==> src/rtl/elevator_interval_timer.sv <==
// elevator_interval_timer: prescaled up/down interval timer with one-shot/periodic modes, pause and clear
module elevator_interval_timer #(
    parameter int WIDTH = 4,
    parameter int DIV   = 1
) (
    input  logic             clk,
    input  logic             rst,
    input  logic             start,
    input  logic             stop,
    input  logic             clear,
    input  logic             direction,
    input  logic             mode,
    input  logic [WIDTH-1:0] load_val,
    output logic [WIDTH-1:0] period,
    output logic             busy,
    output logic             done,
    output logic             expired
);
    typedef enum logic [1:0] {IDLE, RUN, PAUSE, DONE} state_t;
    localparam logic [15:0] PRE_MAX = 16'(DIV - 1);
    state_t           r_state;
    logic [15:0]      r_pre;
    logic             r_dir;
    logic             r_mode;
    logic [WIDTH-1:0] r_term;
    logic [WIDTH-1:0] r_period;
    logic             r_busy;
    logic             r_done;
    logic             r_expired;
    logic             w_tick;
    logic [WIDTH-1:0] w_end;
    logic [WIDTH-1:0] w_reload;
    logic [WIDTH-1:0] w_step;
    logic [WIDTH-1:0] w_start_val;
    // Next count value: a periodic run sitting on its end value reloads instead of stepping
    always_comb begin
        w_tick      = r_pre == PRE_MAX;
        w_end       = r_dir ? r_term : '0;
        w_reload    = r_dir ? '0 : r_term;
        w_step      = (r_period == w_end) ? w_reload
                    : (r_dir ? r_period + WIDTH'(1) : r_period - WIDTH'(1));
        w_start_val = direction ? '0 : load_val;
    end
    // Control FSM with clear > start > stop priority; all outputs registered here
    always_ff @(posedge clk or negedge rst) begin
        if (!rst) begin
            r_state   <= IDLE;
            r_pre     <= '0;
            r_dir     <= 1'b0;
            r_mode    <= 1'b0;
            r_term    <= '0;
            r_period  <= '0;
            r_busy    <= 1'b0;
            r_done    <= 1'b0;
            r_expired <= 1'b0;
        end else begin
            r_done <= 1'b0;
            if (clear) begin
                r_state   <= IDLE;
                r_pre     <= '0;
                r_period  <= '0;
                r_busy    <= 1'b0;
                r_expired <= 1'b0;
            end else if (start && r_state == PAUSE) begin
                r_state   <= RUN;
                r_busy    <= 1'b1;
                r_expired <= 1'b0;
            end else if (start) begin
                r_dir  <= direction;
                r_mode <= mode;
                r_term <= load_val;
                r_pre  <= '0;
                if (load_val == '0) begin
                    r_state   <= DONE;
                    r_period  <= '0;
                    r_busy    <= 1'b0;
                    r_done    <= 1'b1;
                    r_expired <= 1'b1;
                end else begin
                    r_state   <= RUN;
                    r_period  <= w_start_val;
                    r_busy    <= 1'b1;
                    r_expired <= 1'b0;
                end
            end else if (stop && r_state == RUN) begin
                r_state <= PAUSE;
            end else if (r_state == RUN) begin
                r_pre <= w_tick ? '0 : r_pre + 16'd1;
                if (w_tick) begin
                    r_period <= w_step;
                    if (w_step == w_end) begin
                        r_done    <= 1'b1;
                        r_expired <= 1'b1;
                        if (!r_mode) begin
                            r_state <= DONE;
                            r_busy  <= 1'b0;
                        end
                    end
                end
            end
        end
    end
    assign period  = r_period;
    assign busy    = r_busy;
    assign done    = r_done;
    assign expired = r_expired;
endmodule

==> config.mk <==
export PLATFORM = ihp-sg13g2
export DESIGN_NAME = elevator_interval_timer
export DESIGN_NICKNAME = d
export VERILOG_FILES = /design/src/rtl/elevator_interval_timer.sv
export SDC_FILE = /design/constraint.sdc
export NUM_CORES = 1
export LEC_CHECK = 0
export BUFFER_PORTS_ARGS = -buffer_cell sg13g2_buf_2
export CAP_MARGIN = 0
export CORE_MARGIN = 24
export CORE_UTILIZATION = 40
export CTS_CLUSTER_DIAMETER = 120
export DETAILED_ROUTE_END_ITERATION = 16
export SLEW_MARGIN = 20
export SYNTH_ARGS = -nofsm -noshare
export SYNTH_HDL_FRONTEND = slang
export SYNTH_SLANG_ARGS = --single-unit
==> constraint.sdc <==
create_clock -name clk -period 1.7 [get_ports clk]
set_clock_uncertainty 0.1 [all_clocks]
set_input_delay 0.085 -clock clk [delete_from_list [all_inputs] [get_ports clk]]
set_output_delay 0.085 -clock clk [all_outputs]
set_load 0.01 [all_outputs]
== Word-level counts from Yosys, hierarchy flattened ==
Cells that the tools add are included.

* Register bits: 31
* Bits of input ports: 11
* Word-level logic and storage cells: 92

* $add $sub $neg: 3
* Eq/ne operators: 9
* Mux-type cells: 51
* Bitwise operators: 2
* Reduce and logical (&&, ||, !) cells: 18

{| class="wikitable"
|+ Operators by type and width
! cell !! count
|-
| 16-bit two-way mux || 6
|-
| 4-bit two-way mux || 12
|-
| 1-bit two-way mux || 24
|-
| 2-bit two-way mux || 9
|-
| 16-bit by 1-bit adder with 16-bit output, second input constant || 1
|-
| 16-bit logical NOT || 1
|-
| 5-bit nonzero test || 3
|-
| 4-bit AND reduction || 3
|-
| 4-bit nonzero test || 3
|-
| 4-bit == test || 2
|-
| 3-bit AND reduction || 2
|-
| 3-bit nonzero test || 2
|-
| 5-bit by 3-bit inequality test with 1-bit output, second input constant || 1
|-
| 5-bit AND reduction || 1
|-
| 4-bit by 1-bit adder with 4-bit output, second input constant || 1
|-
| 4-bit logical NOT || 1
|-
| 4-bit by 3-bit inequality test with 1-bit output, second input constant || 1
|-
| 4-bit inequality test, second input constant || 1
|-
| 4-bit by 1-bit subtractor with 4-bit output, second input constant || 1
|-
| 3-bit inequality test, second input constant || 1
|-
| 2-bit by 1-bit == test with 1-bit output, second input constant || 1
|-
| 2-bit == test, second input constant || 1
|-
| 1-bit logical AND || 2
|-
| 2-bit inequality test, second input constant || 1
|-
| 1-bit NOT || 2
|}

== Longest topological paths before layout ==
* Word-level depth: 11
* Gate-level depth with buffers: 9
* Depth with buffers taken out: 7

== Least setup slack after synthesis ==
Ideal clock, no wire load.

* Kind: register -> register
* From: register r_period[2], in the netlist period[2]
* To: register r_busy, in the netlist busy
* Setup time: 0.119 ns
* Data arrival time: 1.215 ns
* Data required time: 1.481 ns
* Slack: 0.266 ns
* Stages on the path, launching flop included: 9
* Path buffers: 1
* Cells stage by stage: dfrbpq_1 > buf_4 > nor2b_1 > nor4_1 > nor3_1 > nor4_1 > o21ai_1 > or4_1 > a21o_1

* Longest elaborated chain between the ends: 6
* Elaborated cells between the ends (all ways): 8
* Classes of those cells: add/sub (2); eq/ne (2); mux (2); reduce/logical (2)

{| class="wikitable"
|+ Ends and longest elaborated chain
! element !! RTL line !! RTL
|-
| from (decl) || 26 || <nowiki>logic [WIDTH-1:0] r_period;</nowiki>
|-
| from (signal assigned) || 81 || <nowiki>r_period <= w_start_val;</nowiki>
|-
| from (signal assigned) || 90 || <nowiki>r_period <= w_step;</nowiki>
|-
| 4-bit by 1-bit subtractor with 4-bit output / 4-bit by 1-bit adder with 4-bit output (equally long branches) || 41 || <nowiki>: (r_dir ? r_period + WIDTH'(1) : r_period - WIDTH'(1));</nowiki>
|-
| 4-bit two-way mux || 41 ||
|-
| 4-bit two-way mux (*) || 40 || <nowiki>w_step = (r_period == w_end) ? w_reload</nowiki>
|-
| 4-bit == test (*) || 91 || <nowiki>if (w_step == w_end) begin</nowiki>
|-
| 4-bit nonzero test (no line) (*) || - ||
|-
| 5-bit AND reduction (no line) (*) || - ||
|-
| to (signal assigned) || 53 || <nowiki>r_busy <= 1'b0;</nowiki>
|-
| to (signal assigned) || 62 || <nowiki>r_busy <= 1'b0;</nowiki>
|-
| to (signal assigned) || 96 || <nowiki>r_busy <= 1'b0;</nowiki>
|-
| to (decl) || 27 || <nowiki>logic r_busy;</nowiki>
|}

Mark *: on every way between the ends. The rest lies on a longest branch, timed or not.
A chain may end at the register's enable or synchronous reset.

== Final worst setup path ==
Same ends and word-level chain as after synthesis.

==> impl_metrics.csv <==
group,metric,value,unit
finish,layout.nets,326,
finish,area_growth,12.60,%
routing,wl_metal2,3653,µm
worst_setup_path,critPathLaunchType,"flop",
sta,hold_violations,0,
sta,relSlewSlack,87.00,%
sta,fin_crit_sh,94.51,%
sta,rsz0062_at_grt,"false",
yosys,syn_avg_cell_area,14.23,µm²
worst_setup_path,cp.arrival,1610,ps
clock_network,cts.sinks,31,
yosys,seq_area_frac_synth,40.26,%
sta,period_needed,1607,ps
finish,fill_cells,584,
floorplan,row_count,25,
global_routing,grt_pass1_vias,2022,
yosys,synth_top_area_share,40.26,%
clock_network,htreeDepth,3,
worst_setup_path,crit_top_cell,"or4_1",
worst_setup_path,critPathMaxFanout,8,
routing,drt_pass1_iterations,4,
placed_design,dp.cells,296,
floorplan,die_w,145.1,µm
routing,drtAntennaViolNets,0,
routing,dr_wl_metal4,159,µm
floorplan,tap_cells,0,
power,ir_worst_vdd,6.255,mV
yosys,netlist_instances,265,
global_routing,grt_usage,4.994,%
sta,drv_fanout,0,
finish,multi_input_area,2016,µm²
sta,tns,0,ps
clock_network,cts_tree,"done",
yosys,synth.distinct_cells,30,
routing,routed-wl-metal3,3603,µm
yosys,synth_area_leader_cell,"dfrbpq_1",
run,maxCapViolCount,0,
finish,diodes,0,
yosys,synthesis.nets,276,
routing,wl_per_cell,23.71,µm
finish,drive_gt1_share,11.78,%
routing,drc,0,
worst_setup_path,slowest_delay,240,ps
clock_network,ctsLongestPathBuffers,2,
floorplan,initial_core_util,41.17,%
yosys,synth_seq_cells,31,
finish,final-seq-area,1522,µm²
worst_setup_path,cp_slowest_cell,"or4_1",
sta,finalSetupViolations,0,
clock_network,clock_latency,220,ps
clock_network,root_buffer,"buf_4",
floorplan,die_height,145.1,µm
global_routing,grt_pass1_wl,12110,µm
worst_setup_path,worstPathRequired,1710,ps
yosys,synth_area,3772,µm²
worst_setup_path,path_buf_inv,1,
power,cellLeakagePower,0.3186,µW
floorplan,core,9163,µm²
global_routing,grt_max_degree,9,
power,p_per_area,474.7,nW/µm²
hold_path,hp-class,"primary input to flop",
clock_network,cts.clk_slew.worst_paths,40,ps
worst_setup_path,worstSetupPathType,"flop to flop",
routing,finalWirelength,7445,µm
sta,slew_viol_final,0,
floorplan,io-pin-count,18,
routing,drtIter0Drc,168,
global_routing,grt_overflow_total,0,
floorplan,die_area,21060,µm²
routing,viasPerCell,6.258,
routing,num_vias,1965,
sta,max_slew.worst_pin.slew,326.1,ps
worst_setup_path,cp-end-kind,"flop",
outcome,status,"finished clean",
worst_setup_path,cpLargestDelayFamily,"simple AND/OR/NAND/NOR gates",
sta,fmax,622.4,MHz
clock_network,cts_buffers,9,
placed_design,gp_congestion,0.5082,
placed_design,hpwl,5803,µm
yosys,ys_warn_count,1,
worst_setup_path,crit_chain,"buf_4 -> xnor2_1 -> a22oi_1 -> nand3_1 -> a221oi_1 -> or4_1 -> or4_1 -> a21o_1",
finish,instances_no_fill,314,
global_routing,antenna_found_initial,0,
placed_design,numPortBuffers,17,
yosys,synth_area_leaders,"dfrbpq_1 40%, nor2_1 6.7%, o21ai_1 6.7%",
## flip-flops by register name (all words and copies together) (netlist names)
name and cells:
r_pre 16, busy 1, expired 1, done 1
r_dir 1, r_state 2, period 4, r_mode 1
r_term 4
## layout make-up
class / count / area share (%)
repair buffers: 52 / 11.45
inverters: 16 / 2.050
clock buffers: 9 / 3.076
clock inverters: 1 / 0.1282
multi-input cells: 205 / 47.46
flip-flops and latches: 31 / 35.84
## worst min-delay path, cell delays in order
cell and delay (ps):
buf_2 60, buf_1 130, a21oi_1 60
## cell families after synthesis
kind of cell / share of synthesized area [%]
AO/OA/AOI/OAI: 15.34
buffers and inverters: 6.686
XOR/XNOR: 7.696
multiplexers: 1.443
AND/OR/NAND/NOR: 28.57
flip-flops: 40.26
## metrics by stage
step	setup WS (ps)	instance area (µm²)	hold WS, ps	total power, µW	utilization, %
floorplan	266.1	3772	37.72	1486	-
global placement	70.03	3961	167.5	1627	43.23
detailed placement	58.40	3961	166.3	1624	43.23
CTS	47.14	4211	47.50	2001	45.96
global route	0.4531	4248	57.86	2117	46.36
finish	93.40	4248	53.49	2016	46.36
## repair_timing
| action | in CTS | in global routing |
|---|---|---|
| hold buffers | 7 | 0 |
| hold endpoints to repair | 11 | 0 |
| gates resized for setup | 0 | 8 |
| endpoints found under the setup margin | 0 | 3 |
| setup buffers | 0 | 1 |
## Yosys cell counts, drive strengths merged
library cell / count
and3: 4
nand2b: 5
a21oi: 17
nand3: 11
nor3: 6
xnor2: 12
mux2: 3
and4: 1
nor2: 35
a21o: 3
nor4: 9
buf: 13
nand2: 28
nand4: 6
or2: 3
xor2: 8
nor2b: 3
a221oi: 5
a22oi: 5
or4: 2
o21ai: 28
and2: 10
or3: 1
dfrbpq: 31
inv: 16
## path summary, 6_finish.rpt
kind	cells after the start	to	from	slack, ps
setup / recovery	8	busy	period[2]	90
hold / removal	3	r_state[0]	clear	50
setup reg to reg	8	busy	period[2]	90
hold reg to reg	2	expired	expired	230
max in group asynchronous	4	r_state[0]	rst	730
min in group asynchronous	2	r_pre[9]	rst	350
## cells in the final DEF (no fill, tap or decap), types with 11 or more instances in the layout
master,netlist,final
a21oi_1,16,16
buf_1,2,23
buf_2,5,21
dfrbpq_1,31,29
inv_1,16,17
nand2_1,28,28
nand3_1,11,11
nor2_1,35,34
o21ai_1,28,28
xnor2_1,12,12
## metal layers
layer / vias to the layer above / part of all wire (%) / track usage (%)
Metal3: 49 / 48 / 8.481
Metal2: 879 / 49 / 11.86
Metal5: - / 0.39 / 0
Metal1: 1033 / - / -
Metal4: 4 / 2.1 / 0
## power by group
group          total (µW)  switching, µW  internal [µW]
sequential           1120           58.4           1060
clock                 364            169            195
combinational         535            315            219
Note: power is estimated with default switching activity, not from simulation.
